--- src/rtl/hailstone_engine.sv ---
// Collatz (hailstone) sequence generator: walks a start value down to 1, streaming each term over valid/ready.
// Optional macro HAILSTONE_SHORTCUT_EN folds an odd step and the following halving into one handshake.
module hailstone_engine #(
   parameter int WIDTH     = 16,
   parameter int CNT_WIDTH = 16,
   parameter int MAX_STEPS = 1000
) (
   input  logic                 clk,
   input  logic                 reset,
   input  logic                 start,
   input  logic [WIDTH-1:0]     n_in,
   output logic                 busy,
   output logic                 done,
   output logic [WIDTH-1:0]     term,
   output logic                 term_valid,
   input  logic                 term_ready,
   output logic [CNT_WIDTH-1:0] steps,
   output logic [WIDTH-1:0]     peak,
   output logic                 err_zero,
   output logic                 err_overflow,
   output logic                 err_limit
);

   typedef enum logic [1:0] {IDLE, RUN, DONE} state_t;

   localparam int NW = WIDTH + 2;

   state_t               state;
   logic [NW-1:0]        cur_x;
   logic [NW-1:0]        triple;
   logic [NW-1:0]        next_val;
   logic [WIDTH-1:0]     next_term;
   logic [CNT_WIDTH-1:0] step_inc;
   logic                 hit_limit;
   logic                 too_big;
   logic                 handshake;

`ifdef HAILSTONE_SHORTCUT_EN
   logic [CNT_WIDTH:0]   steps_x;
`endif

   // The current term lives in the term register itself; next-term math is widened
   // by two bits so 3*cur+1 never wraps before the overflow test.
   always_comb begin
      cur_x     = NW'(term);
      triple    = (cur_x << 1) + cur_x + NW'(1);
`ifdef HAILSTONE_SHORTCUT_EN
      steps_x   = {1'b0, steps};
      if (term[0]) begin
         next_val  = triple >> 1;
         step_inc  = CNT_WIDTH'(2);
         hit_limit = (steps_x + (CNT_WIDTH+1)'(2)) > (CNT_WIDTH+1)'(MAX_STEPS);
      end else begin
         next_val  = cur_x >> 1;
         step_inc  = CNT_WIDTH'(1);
         hit_limit = (steps == CNT_WIDTH'(MAX_STEPS));
      end
`else
      next_val  = term[0] ? triple : (cur_x >> 1);
      step_inc  = CNT_WIDTH'(1);
      hit_limit = (steps == CNT_WIDTH'(MAX_STEPS));
`endif
      too_big   = |next_val[NW-1:WIDTH];
      next_term = next_val[WIDTH-1:0];
      handshake = term_valid & term_ready;
   end

   // Control FSM; every output is a register updated here.
   always_ff @(posedge clk) begin
      if (reset) begin
         state        <= IDLE;
         busy         <= 1'b0;
         done         <= 1'b0;
         term         <= '0;
         term_valid   <= 1'b0;
         steps        <= '0;
         peak         <= '0;
         err_zero     <= 1'b0;
         err_overflow <= 1'b0;
         err_limit    <= 1'b0;
      end else begin
         case (state)
            IDLE, DONE: begin
               if (start) begin
                  term         <= n_in;
                  steps        <= '0;
                  peak         <= n_in;
                  done         <= 1'b0;
                  err_zero     <= 1'b0;
                  err_overflow <= 1'b0;
                  err_limit    <= 1'b0;
                  if (n_in == '0) begin
                     state    <= DONE;
                     done     <= 1'b1;
                     err_zero <= 1'b1;
                  end else begin
                     state      <= RUN;
                     busy       <= 1'b1;
                     term_valid <= 1'b1;
                  end
               end
            end
            RUN: begin
               if (handshake) begin
                  if (term == WIDTH'(1) || hit_limit || too_big) begin
                     state      <= DONE;
                     busy       <= 1'b0;
                     done       <= 1'b1;
                     term_valid <= 1'b0;
                     // Priority: reaching 1 beats the limit, which beats overflow.
                     if (term != WIDTH'(1)) begin
                        if (hit_limit) err_limit    <= 1'b1;
                        else           err_overflow <= 1'b1;
                     end
                  end else begin
                     term  <= next_term;
                     steps <= steps + step_inc;
                     if (next_term > peak) peak <= next_term;
                  end
               end
            end
            default: state <= IDLE;
         endcase
      end
   end

endmodule

--- config.mk ---
export PLATFORM = ihp-sg13g2
export DESIGN_NAME = hailstone_engine
export DESIGN_NICKNAME = d
export VERILOG_FILES = /design/src/rtl/hailstone_engine.sv
export SDC_FILE = /design/constraint.sdc
export NUM_CORES = 1
export LEC_CHECK = 0
export ABC_AREA = 1
export BUFFER_PORTS_ARGS = -buffer_cell sg13g2_buf_2
export CAP_MARGIN = 15
export CORE_MARGIN = 22
export CORE_UTILIZATION = 58
export DETAILED_ROUTE_END_ITERATION = 10
export GPL_ROUTABILITY_DRIVEN = 1
export PLACE_DENSITY = 0.83
export REMOVE_ABC_BUFFERS = 1
export SLEW_MARGIN = 15
export SYNTH_ARGS = -nofsm -noshare
export SYNTH_HDL_FRONTEND = slang
export SYNTH_SLANG_ARGS = --single-unit
--- constraint.sdc ---
create_clock -name clk -period 2.7 [get_ports clk]
set_input_delay 0.27 -clock clk [delete_from_list [all_inputs] [get_ports clk]]
set_output_delay 0.27 -clock clk [all_outputs]
set_load 0.02 [all_outputs]
---- Word level (Yosys, flattened, before mapping) ----
Index checks and enable logic that the tools add are counted.
Widths: inputs -> output; s select.
cells by class
  add/subtract/negate cells ............... 3
  order comparisons ....................... 1
  reduce and logical (&&, ||, !) cells .... 15
  bitwise logic cells ..................... 1
  mux-type cells .......................... 39
  eq/ne operators ......................... 14
operators by type and width
  kind                   number
  $mux 16                9
  $pmux 16 s2            3
  $add 17x16->18         1
  $add 18x1->18 const B  1
  $mux 18                1
  $ne 2x2->1 const B     9
  $mux 1                 17
  $add 16x1->16 const B  1
  $eq 16x1->1 const B    1
  $eq 16x10->1 const B   1
  $gt 16x16->1           1
  $logic_not 16->1       1
  $ne 16x1->1 const B    1
  $reduce_and 6->1       2
  $reduce_and 5->1       2
  $mux 2                 4
  $pmux 1 s2             4
  $reduce_and 4->1       2
  $pmux 2 s2             1
  $reduce_or 2->1        2
  $reduce_and 3->1       1
  $eq 2x1->1 const B     1
  $eq 2x2->1 const B     1
  $logic_not 2->1        1
  other kinds (4)        5
storage, ports and cells
  logic and storage cells ................. 82
  output and inout port bits .............. 54
  register bits after elaboration ......... 55

---- Longest topological paths before layout ----
Gate-level depths: netlist (run 1).
  depth after elaboration ................. 8
  gate-level depth with buffers ........... 31
  depth with buffers taken out ............ 29

---- Worst setup path before layout (run 1) ----
OpenSTA, ideal clock, no wires.
  path type ............................... reg-to-reg
  start point ............................. register term[0]
  end point ............................... register peak[2]
  setup time .............................. 0.118 ns
  stages on the path, launching flop included .. 26
  data required time ...................... 2.582 ns
  setup slack ............................. 0.653 ns
  period minus slack after synthesis ...... 2.047 ns
  data arrival time ....................... 1.929 ns
  path through ............................ dfrbpq_1 -> buf_8 -> nor2b_2 -> nand2_1 -> nand2_2 -> nand3_1 -> nand2_1 -> nand3_1 -> nand2_2 -> nand3_1 -> nand2_2 -> nand3_1 -> nand2_1 -> nor2b_1 -> o21ai_1 -> nand2_2 -> a21oi_2 -> nand2_2 -> nand2_2 -> nand2_2 -> nand2_2 -> nand2_2 -> nand2_2 -> buf_8 -> nand2_2 -> nor2b_2
on the way
  cells in the longest elaborated chain, start to end .. 7
  elaborated cells between the ends (all ways) .. 15
ends and longest elaborated chain
  element                                                 RTL line  source
  start, declared                                         14        output logic [WIDTH-1:0] term,
  start signal, assigned                                  85        term <= n_in;
  start signal, assigned                                  116       term <= next_term;
  branches (longest 7 deep; another with $add 17x16->18)  -
  end signal, assigned                                    87        peak <= n_in;
  end signal, assigned                                    118       if (next_term > peak) peak <= next_term;
  end, declared                                           18        output logic [WIDTH-1:0] peak,
Parallel ways; which one is timed is not known. The select of a mux whose other input is x is not followed.
A chain may end at the register's enable or synchronous reset.

---- Worst setup path after layout (run 1) ----
  start point ............................. register term[4]
  end point ............................... register term[2]
on the way
  cells in the longest elaborated chain, start to end .. 7
  elaborated cells between the ends (all ways) .. 9
ends and longest elaborated chain
  element                       RTL line  source
  $add 17x16->18                46        triple = (cur_x << 1) + cur_x + NW'(1);
  $add 18x1->18                 46
  $mux 18                       59        next_val = term[0] ? triple : (cur_x >> 1);
  $reduce_or 2->1               63        too_big = |next_val[NW-1:WIDTH];
  $logic_or 1x1->1 *            105       if (term == WIDTH'(1) || hit_limit || too_big) begin
  $ne 2x2->1 (no line) *        -
  $reduce_and 4->1 (no line) *  -
Mark *: on every way between the ends. The rest lies on a longest branch, timed or not.

==> impl_metrics.ini, run 1 <==
[placement]
dpl-instance-area_sq_um = 8030
portBuffers = 73
hpwlAfterDp_um = 12400
routabilityCongestion = 0.515

[route]
avgRoutedWirePerCell_um = 21.4
ant_nets = 0
first_pass_iters = 5
finalWirelength_um = 15100
drc = 0
viasPerCell = 5.67
drt_iter0_drc = 225
via_count = 3981

[global_route]
grt_remaining_overflow = 0
grt_pass1_vias = 3831
grt_max_degree = 9
antenna_found_initial = 0
grt_pass1_wl_um = 23700
track_usage_pct = 8.54

[finish]
nFillCells = 674
finalNetCount = 723
fin_area_sq_um = 8170
antenna_cells = 0
area_delta_synth_final_pct = 13.6
layout-drive-gt1-share_pct = 18.1

[worst_setup_path]
critPathMaxFanout = 8
cp-startpoint = term[4]
r2r_end = term[2]
start_kind = register
reg2reg_from = term[4]
endpoint_kind = register
path_class = reg2reg
cp-endpoint = term[2]
r2r_cells = 22
cp.arrival_ns = 2.59
reg2reg_slack_ns = 0.22
required_ns = 2.81

[timing]
min_period_ns = 2.48
setup-tns-final_ns = 0
hold_violations = 0
final_max_slew_viol_count = 0
finalSetupViolCount = 0
rsz0062_at_grt = no
finalCritPeriodShare_pct = 91.7
fin_worst_skew_ns = 0.0120
fmax_ghz = 0.404
relSlewSlack_pct = 87.0
worstMarginPinSlew_ns = 0.325
fanout_violations = 0

[pwr]
p_per_area_nw_per_um2 = 250
ir_drop_v = 0.00830
fin_total_pwr_w = 0.00205
p_leak_nw = 279

[floorplanning]
die-area_sq_um = 24100
die_w_um = 155
core_region_area_sq_um = 12200
row_count = 29
taps = 0
die_h_um = 155
initial_core_util_pct = 59.1
pin_count = 74

[cts]
cts_made_buffers = 9
cts_tree = built
postCtsSetupRepairBufs = 0
clkSlewWorstSetupHoldPaths_ns = 0.06
clockBufferDepth = 2
clockRootBuffer = buf_4
cts.sinks = 55
htree_levels = 3
clkLatencyLatePin_ns = 0.24

[job]
maxCapViolations = 0

[yosys]
yosysWarningCount = 1
synth.ff_latch_count = 55
netlist_instances = 568
ys_seq_area_share_pct = 37.5
netlist_area_sq_um = 7190
avgSynthCellArea_sq_um = 12.7
yosysUniqueCellTypes = 30

[status]
status = complete, no violations

[worst_hold_path]
hp-class = in2reg
stage by stage:
step / hold slack, ns / setup slack (ns) / instances / utilization, %
floorplan: 0.293 / 0.0672 / 589 / -
global placement: 0.280 / 0.367 / 692 / 66.0
detailed placement: 0.279 / 0.214 / 692 / 66.0
CTS: 0.196 / 0.181 / 702 / 67.2
global route: 0.184 / 0.00113 / 702 / 67.2
finish: 0.208 / 0.225 / 702 / 67.2
kinds of logic (layout without fill, tap and decap cells):
kind of cell	Yosys count	count (layout)	share of synthesized area, %
buf+inv	91	171	10.6
xor+xnor	13	13	2.62
other cells	1	55	0.101
flops	55	55	37.5
compound gates	94	94	12.2
simple gates	314	314	36.9
worst max-delay path, cell delays in order, from the launching register on:
cell,delay [ns]
dfrbpq_1,0.26
buf_1,0.17
xnor2_1,0.13
inv_2,0.05
nand3_1,0.12
nand2_2,0.06
nand3_1,0.11
nand2_2,0.06
nand3_1,0.08
nand2_2,0.05
nand3_1,0.11
nand2_2,0.06
nand2_2,0.06
inv_1,0.05
a21oi_1,0.06
o21ai_1,0.13
nand2_1,0.07
nand2_1,0.11
inv_2,0.11
buf_2,0.15
buf_1,0.15
a21o_1,0.13
a21oi_1,0.07
cells in the final DEF, fill, tap and decap left out, drive strengths merged:
cell type	count
nand2	131
xor2	8
or2	2
and3	1
inv	59
dfrbpq	55
nand3	40
a21oi	54
nand3b	4
nor2b	30
nor3	19
buf	112
xnor2	5
tiehi	55
and2	2
nor4	7
nand4	5
o21ai	35
nand2b	9
a21o	4
nor2	64
a22oi	1
synth_stat cells (all sizes together):
cell	instances	area (sq um)
nand2	131	1030
nor2	64	468
inv	58	323
dfrbpq	55	2690
a21oi	54	501
nand3	40	363
o21ai	35	318
buf	33	441
nor2b	30	305
nor3	19	172
nand2b	9	81.6
xor2	8	116
nor4	7	76.2
nand4	5	54.4
xnor2	5	72.6
a21o	4	50.8
nand3b	4	50.8
and2	2	18.1
or2	2	18.1
a22oi	1	10.8
and3	1	12.7
tiehi	1	7.26
registers in the layout, summed over array words and instances, names as in the netlist:
signal / count
term_valid: 1
err_zero: 1
peak: 16
state: 2
term: 16
steps: 16
err_limit: 1
err_overflow: 1
done: 1
worst min-delay path by stage:
| stage | depth (start not counted) | start | to |
|---|---|---|---|
| after detailed placement | 2 | err_overflow | err_overflow |
| after floorplan | 2 | state[0] | state[0] |
| after CTS | 2 | reset | term[8] |
| after global placement | 2 | err_overflow | err_overflow |
| after global routing | 2 | reset | term[8] |
| final | 2 | reset | term[8] |
timing repair:
| action | 4_1_cts | 5_1_grt |
|---|---|---|
| hold buffers | 0 | 0 |
| endpoints found under the setup margin | 0 | 22 |
| gates resized for setup | 0 | 2 |
layout make-up:
type	instances	area, sq um	share of cell area [%]
multi-input combinational	421	3720	45.6
clock buffer	9	131	1.60
inverter	58	323	3.95
clock inverter	1	5.44	0.0667
sequential	55	2700	33.0
tie	55	399	4.89
timing repair buffer	103	889	10.9
layer usage:
layer | routed length (um) | track usage (%) | up-vias | share of wire, %
Metal5 | 41 | 0 | - | 0.27
Metal4 | 756 | 0.0384 | 2 | 5.0
Metal3 | 6170 | 12.3 | 140 | 41
Metal2 | 8090 | 23.2 | 1768 | 54
Metal1 | - | - | 2071 | -
report_power, final:
group / switching [W] / internal [W]
Combinational: 0.000319 / 0.000201
Clock: 0.000176 / 0.000124
Sequential: 0.0000473 / 0.00118
Total: 0.000543 / 0.00150
No activity file was read; power rests on OpenSTA's default activity.
==> run 2, diff against run 1 <==
--- a/config.mk
+++ b/config.mk
@@ -5,15 +5,13 @@
 export SDC_FILE = /design/constraint.sdc
 export NUM_CORES = 1
 export LEC_CHECK = 0
-export ABC_AREA = 1
 export BUFFER_PORTS_ARGS = -buffer_cell sg13g2_buf_2
 export CAP_MARGIN = 15
 export CORE_MARGIN = 22
-export CORE_UTILIZATION = 58
+export CORE_UTILIZATION = 59
 export DETAILED_ROUTE_END_ITERATION = 10
 export GPL_ROUTABILITY_DRIVEN = 1
 export PLACE_DENSITY = 0.83
-export REMOVE_ABC_BUFFERS = 1
 export SLEW_MARGIN = 15
 export SYNTH_ARGS = -nofsm -noshare
 export SYNTH_HDL_FRONTEND = slang
==> run 2 against run 1 <==
Against the previous run:
- area after synthesis grew 12%
- register-to-register slack lost 0.03 ns
- sequential power is essentially flat
- clock skew shrank 0.0025 ns
- clock power grew 1%
- cell count grew 6.6%
- critical path depth shrank 9
- routed wire length grew 24%
- highest routed layer unchanged
==> impl_metrics.ini, run 2 <==
[timing]
relSlewSlack_pct = 85.4
fmax_ghz = 0.398
finalCritPeriodShare_pct = 92.9
finalSetupViolCount = 0
min_period_ns = 2.51
hold_violations = 0
fin_ws_ns = 0.191
fin_worst_skew_ns = 0.00953
final_max_slew_viol_count = 0
worstMarginPinSlew_ns = 0.366
setup-tns-final_ns = 0
rsz0062_at_grt = no
fanout_violations = 0

[worst_setup_path]
crit_cells = 13
cp.arrival_ns = 2.62
start_kind = register
worst_path_dominant_cell_family = compound AO/OA/AOI/OAI gates
critical-path-slowest-cell = nor3_2
reg2reg_slack_ns = 0.19
r2r_end = peak[6]
critPathBufInv = 3
critPathMaxFanout = 8
required_ns = 2.81
path_class = reg2reg
cp-endpoint = peak[6]
max_stage_delay_ns = 0.27
endpoint_kind = register
r2r_cells = 13
path_cells = buf_1 > buf_2 > mux2_1 > xnor2_1 > a21o_1 > a221oi_1 > nor3_1 > nor4_1 > a221oi_1 > nor3_2 > buf_1 > o21ai_1 > a21oi_1
reg2reg_from = term[3]
cp-startpoint = term[3]

[global_route]
grt_remaining_overflow = 0
grt_pass1_vias = 4649
track_usage_pct = 9.80
antenna_found_initial = 0
grt_pass1_wl_um = 29800
grt_max_degree = 9

[yosys]
ys.flop_type = dfrbpq_1
yosysUniqueCellTypes = 34
synth_most_common_cell = nor2_1
ys_top_cells_by_area = dfrbpq_1, a21oi_1, nor2_1
yosysWarningCount = 1
yosysTopAreaCell = dfrbpq_1
synth_commonest_cells = nor2_1, a21oi_1, nand2_1
synth_top_area_share_pct = 33.5
synth.ff_latch_count = 55
netlist_instances = 613
ys_seq_area_share_pct = 33.5
netlist_area_sq_um = 8040
avgSynthCellArea_sq_um = 13.1

[placement]
routabilityCongestion = 0.533
dpl-instance-area_sq_um = 8940
portBuffers = 73
dp_slack_ns = 0.231
dp_cells = 738
hpwlAfterDp_um = 15100

[status]
status = complete, no violations

[finish]
antenna_cells = 0
finalNetCount = 769
instances_no_fill = 748
fin_area_sq_um = 9090
nFillCells = 705
area_delta_synth_final_pct = 13.0
mostFrequentLayoutCells = buf_2, nor2_1, a21oi_1
layout-drive-gt1-share_pct = 11.8
reg_top3 = peak x16, steps x16, term x16
final_common_cell = buf_2

[pwr]
p_per_area_nw_per_um2 = 218
p_sw_w = 0.000520
p_leak_nw = 293
power.share.clock_pct = 15.3
swShare_pct = 26.2
p_comb_share_pct = 23.9
seq_power_share_pct = 60.8
ir_drop_v = 0.00317
internal-power_w = 0.00146

[route]
avgRoutedWirePerCell_um = 24.9
finalWirelength_um = 18600
drt-metal2-wl_um = 9860
via_count = 4735
ant_nets = 0
first_pass_iters = 4
viasPerCell = 6.33
drt_iter0_drc = 375
routed.top_layer = Metal5
wl_metal3_um = 7810
wl_metal4_um = 893
drc = 0

[floorplanning]
taps = 0
pin_count = 74
core_region_area_sq_um = 13200
row_count = 30
die_w_um = 161
initial_core_util_pct = 60.8
die-area_sq_um = 25800
die_h_um = 161

[cts]
clockRootBuffer = buf_4
cts.sinks = 55
clockBufferDepth = 2
cts_made_buffers = 9
clkSlewWorstSetupHoldPaths_ns = 0.06
htree_levels = 3
clkLatencyLatePin_ns = 0.24
postCtsSetupRepairBufs = 0
cts_tree = built

[worst_hold_path]
hp-start = reset
hp-class = in2reg

[job]
maxCapViolations = 0
-- run 2: cell types whose count changed in the layout (fill, tap and decap cells not counted), moves of 15 or more --
cell     before  now
buf_1        25   54
inv_1        55   28
mux2_1        0   15
nand2_1     108   62
nand2_2      23    1
o21ai_1      35   51
xnor2_1       5   23
-- run 2: power groups by stage --
stage	registers [W]	clock network [W]	logic (W)
global route	0.00121	0.000335	0.000520
finish	0.00121	0.000304	0.000474
CTS	0.00121	0.000313	0.000466
global placement	0.00122	0	0.000450
detailed placement	0.00122	0	0.000462
floorplan	0.00122	0	0.000339
-- run 2: timing repair --
action,4_1_cts,5_1_grt
hold buffers,0,0
endpoints found under the setup margin,0,9
gates resized for setup,0,2
endpoints found under the hold margin,0,0
-- run 2: layer usage --
metal,GRT usage (%),vias to the layer above
Metal5,0,-
Metal4,0.194,4
Metal3,14.3,209
Metal2,26.2,2159
Metal1,-,2363
-- run 2: how the worst min path moves through the flow --
stage | to | slack, ns | depth (start not counted)
2_1_floorplan | state[1] | 0.32 | 2
3_3_place_gp | err_zero | 0.28 | 2
3_5_place_dp | done | 0.29 | 2
4_1_cts | steps[1] | 0.17 | 2
5_1_grt | steps[1] | 0.17 | 2
6_report | term[15] | 0.18 | 2
-- run 2: layout make-up --
| cell class | instances | area, sq um | share of cell area (%) |
|---|---|---|---|
| Sequential cell | 55 | 2690 | 29.7 |
| Inverter | 27 | 147 | 1.62 |
| Clock buffer | 9 | 131 | 1.44 |
| Tie cell | 55 | 399 | 4.39 |
| Timing Repair Buffer | 128 | 1060 | 11.7 |
| Clock inverter | 1 | 5.44 | 0.0599 |
| Multi-Input combinational cell | 473 | 4650 | 51.1 |
-- run 2: through the flow --
step	power [W]	hold slack [ns]	utilization [%]
after detailed placement	0.00169	0.285	67.6
after global routing	0.00207	0.165	68.7
after global placement	0.00167	0.278	67.6
after CTS	0.00199	0.171	68.6
after floorplan	0.00156	0.316	-
final	0.00199	0.182	68.7
-- run 2: cell families (layout without fill, tap and decap cells) --
logic type             after synthesis  in the layout  share of synthesized area, %
AND/OR/NAND/NOR                    277            277                          30.2
AO/OA/AOI/OAI                      148            148                          18.1
buffers and inverters               84            165                          8.76
flip-flops                          55             55                          33.5
XOR/XNOR                            33             33                          5.96
multiplexers                        15             15                          3.39
other                                1             55                        0.0903
==> run 3, diff against run 2 <==
--- a/config.mk
+++ b/config.mk
@@ -7,11 +7,14 @@
 export LEC_CHECK = 0
 export BUFFER_PORTS_ARGS = -buffer_cell sg13g2_buf_2
 export CAP_MARGIN = 15
+export CELL_PAD_IN_SITES_DETAIL_PLACEMENT = 2
+export CELL_PAD_IN_SITES_GLOBAL_PLACEMENT = 2
 export CORE_MARGIN = 22
-export CORE_UTILIZATION = 59
+export CORE_UTILIZATION = 33
 export DETAILED_ROUTE_END_ITERATION = 10
 export GPL_ROUTABILITY_DRIVEN = 1
-export PLACE_DENSITY = 0.83
+export PLACE_DENSITY_LB_ADDON = 0.1
+export RECOVER_POWER = 25
 export SLEW_MARGIN = 15
 export SYNTH_ARGS = -nofsm -noshare
 export SYNTH_HDL_FRONTEND = slang
==> constraint.sdc (replaced) <==
create_clock -name clk -period 2.08 [get_ports clk]
set_input_delay 0.208 -clock clk [delete_from_list [all_inputs] [get_ports clk]]
set_output_delay 0.208 -clock clk [all_outputs]
set_load 0.02 [all_outputs]
==> run 3 against run 2 <==
Against the previous run:
- hold slack improved by 0.029 ns
- clock power increased by 96%
- non-clock buffer count rose by 108
- routed wire length grew 36%
- setup slack got worse by 0.47 ns
- sequential share of layout area is 4.3 points lower
- maximum frequency up 6.3%
- clock skew shrank 0.0063 ns
- sequential power grew 30%
- cell count rose by 14%
- the flow now finishes with violations (negative setup slack)
==> impl_metrics.ini, run 3 (same netlist as run 2, synthesis figures left out) <==
[status]
status = finished with violations
violations = negative setup slack

[finish]
nFillCells = 1701
seqCellArea_sq_um = 2700
mostFrequentLayoutCells = buf_1, buf_2, nor2_1
reg_top3 = peak x16, steps x16, term x16
antenna_cells = 0
layout-drive-gt1-share_pct = 19.7
final_common_cell = buf_1
area_delta_synth_final_pct = 32.4
finalNetCount = 877
multi_input_area_sq_um = 4910

[worst_setup_path]
critPathMaxFanout = 5
cp-startpoint = term[4]
cp-endpoint = peak[0]
reg2reg_slack_ns = -0.28
reg2reg_from = term[4]
path_cells = a22oi_1 > buf_1 > inv_2 > a221oi_1 > o21ai_1 > xnor2_1 > buf_1 > a21oi_1 > nor4_1 > a221oi_1 > buf_2 > or3_1 > nand2_2 > mux2_1
critical-path-slowest-cell = a221oi_1
required_ns = 2.14
path_class = reg2reg
start_kind = register
r2r_end = peak[0]
endpoint_kind = register
r2r_cells = 14
max_stage_delay_ns = 0.23
cp.arrival_ns = 2.42

[timing]
rsz0062_at_grt = yes
final_max_slew_viol_count = 0
finalCritPeriodShare_pct = 113
fin_ws_ns = -0.281
fanout_violations = 0
fmax_ghz = 0.424
fin_worst_skew_ns = 0.00323
relSlewSlack_pct = 84.5
finalSetupViolCount = 22
min_period_ns = 2.36
hold_violations = 0
worstMarginPinSlew_ns = 0.388
hold_ws_ns = 0.211

[global_route]
track_usage_pct = 8.44
grt_pass1_vias = 5457
grt_pass1_wl_um = 38400
grt_use_metal4_pct = 0.0452
use_metal3_pct = 12.8
grt_remaining_overflow = 0
antenna_found_initial = 0
use_metal2_pct = 22.1
grt_max_degree = 9
top_usage_layer = Metal2

[cts]
cts_made_buffers = 9
clockBufferDepth = 2
clockRootBuffer = buf_8
cts_tree = built
clkSlewWorstSetupHoldPaths_ns = 0.03
cts.sinks = 55
clkLatencyLatePin_ns = 0.18
htree_levels = 3
cts_hold_buf = 0

[pwr]
ir_drop_v = 0.00588
p_comb_share_pct = 28.0
internal-power_w = 0.00220
power.share.clock_pct = 19.8
fin_total_pwr_w = 0.00301
seq_power_share_pct = 52.3
p_per_area_nw_per_um2 = 283
p_sw_w = 0.000811
swShare_pct = 26.9
p_leak_nw = 875

[placement]
routabilityCongestion = 0.508
hpwlAfterDp_um = 20700
portBuffers = 73

[floorplanning]
die-area_sq_um = 40000
taps = 0
pin_count = 74
core_region_area_sq_um = 24200
row_count = 41
initial_core_util_pct = 33.3
die_w_um = 200
die_h_um = 200

[worst_hold_path]
hp-class = in2reg

[route]
finalWirelength_um = 25400
avgRoutedWirePerCell_um = 29.6
viasPerCell = 5.82
drt_iter0_drc = 218
drc = 0
ant_nets = 0
via_count = 4982
first_pass_iters = 4

[job]
maxCapViolations = 0
run 3: cell types whose count changed in the layout (fill, tap and decap cells not counted), moves of 7 or more:
cell,previous run,this run
buf_1,54,137
buf_8,0,23
a21oi_1,64,49
a21oi_2,1,16
nand2_1,62,52
nand2_2,1,11
nor2_1,67,58
nor2_2,0,9
nor3_1,20,13
nor3_2,1,8
run 3: per-layer routing:
layer | wire, um | vias to the layer above
Metal5 | 0 | -
Metal4 | 191 | 0
Metal3 | 10600 | 40
Metal2 | 14600 | 2350
Metal1 | - | 2592
run 3: stage by stage:
step	instances	utilization [%]	area (sq um)	setup WS, ns	TNS [ns]
finish	856	44.0	10600	-0.281	-4.22
global route	856	44.0	10600	-0.441	-10.25
CTS	845	41.9	10100	-0.146	-1.88
detailed placement	826	40.1	9700	-0.342	-5.07
global placement	826	40.1	9700	-0.186	-2.63
floorplan	667	-	8430	0.00305	0
run 3: worst max-delay path, delay by kind of cell (launching register included):
| kind | cells | cell delay (ns) |
|---|---|---|
| xor+xnor | 1 | 0.15 |
| compound gates | 5 | 0.78 |
| buf+inv | 4 | 0.40 |
| mux | 1 | 0.18 |
| simple gates | 3 | 0.52 |
| flops | 1 | 0.21 |
run 3: power by group through the flow:
| stage | sequential, W | clock [W] | combinational (W) |
|---|---|---|---|
| after floorplan | 0.00159 | 0 | 0.000441 |
| final | 0.00157 | 0.000595 | 0.000842 |
| after global routing | 0.00158 | 0.000656 | 0.000924 |
| after CTS | 0.00157 | 0.000618 | 0.000772 |
| after global placement | 0.00158 | 0 | 0.000703 |
| after detailed placement | 0.00159 | 0 | 0.000727 |
run 3: final cells by class:
class,instances,area share (%)
inverter,27,1.40
tie,55,3.75
multi-input combinational,473,46.1
sequential,55,25.4
clock buffer,9,1.99
timing repair buffer,236,21.3
clock inverter,1,0.0511
run 3: worst min-delay path by stage:
stage                       from      endpoint  cells after the start  slack [ns]
finish                     reset    term_valid                      2        0.21
global route               reset    term_valid                      2        0.21
CTS                        reset    term_valid                      2        0.21
detailed placement  err_overflow  err_overflow                      2        0.28
global placement    err_overflow  err_overflow                      2        0.28
floorplan               state[1]      state[1]                      2        0.32
run 3: timing repair:
action	in CTS	in global routing
setup buffers	10	15
gates resized for setup	26	71
pin swaps	30	25
endpoints found under the setup margin	39	51
cloned	0	0
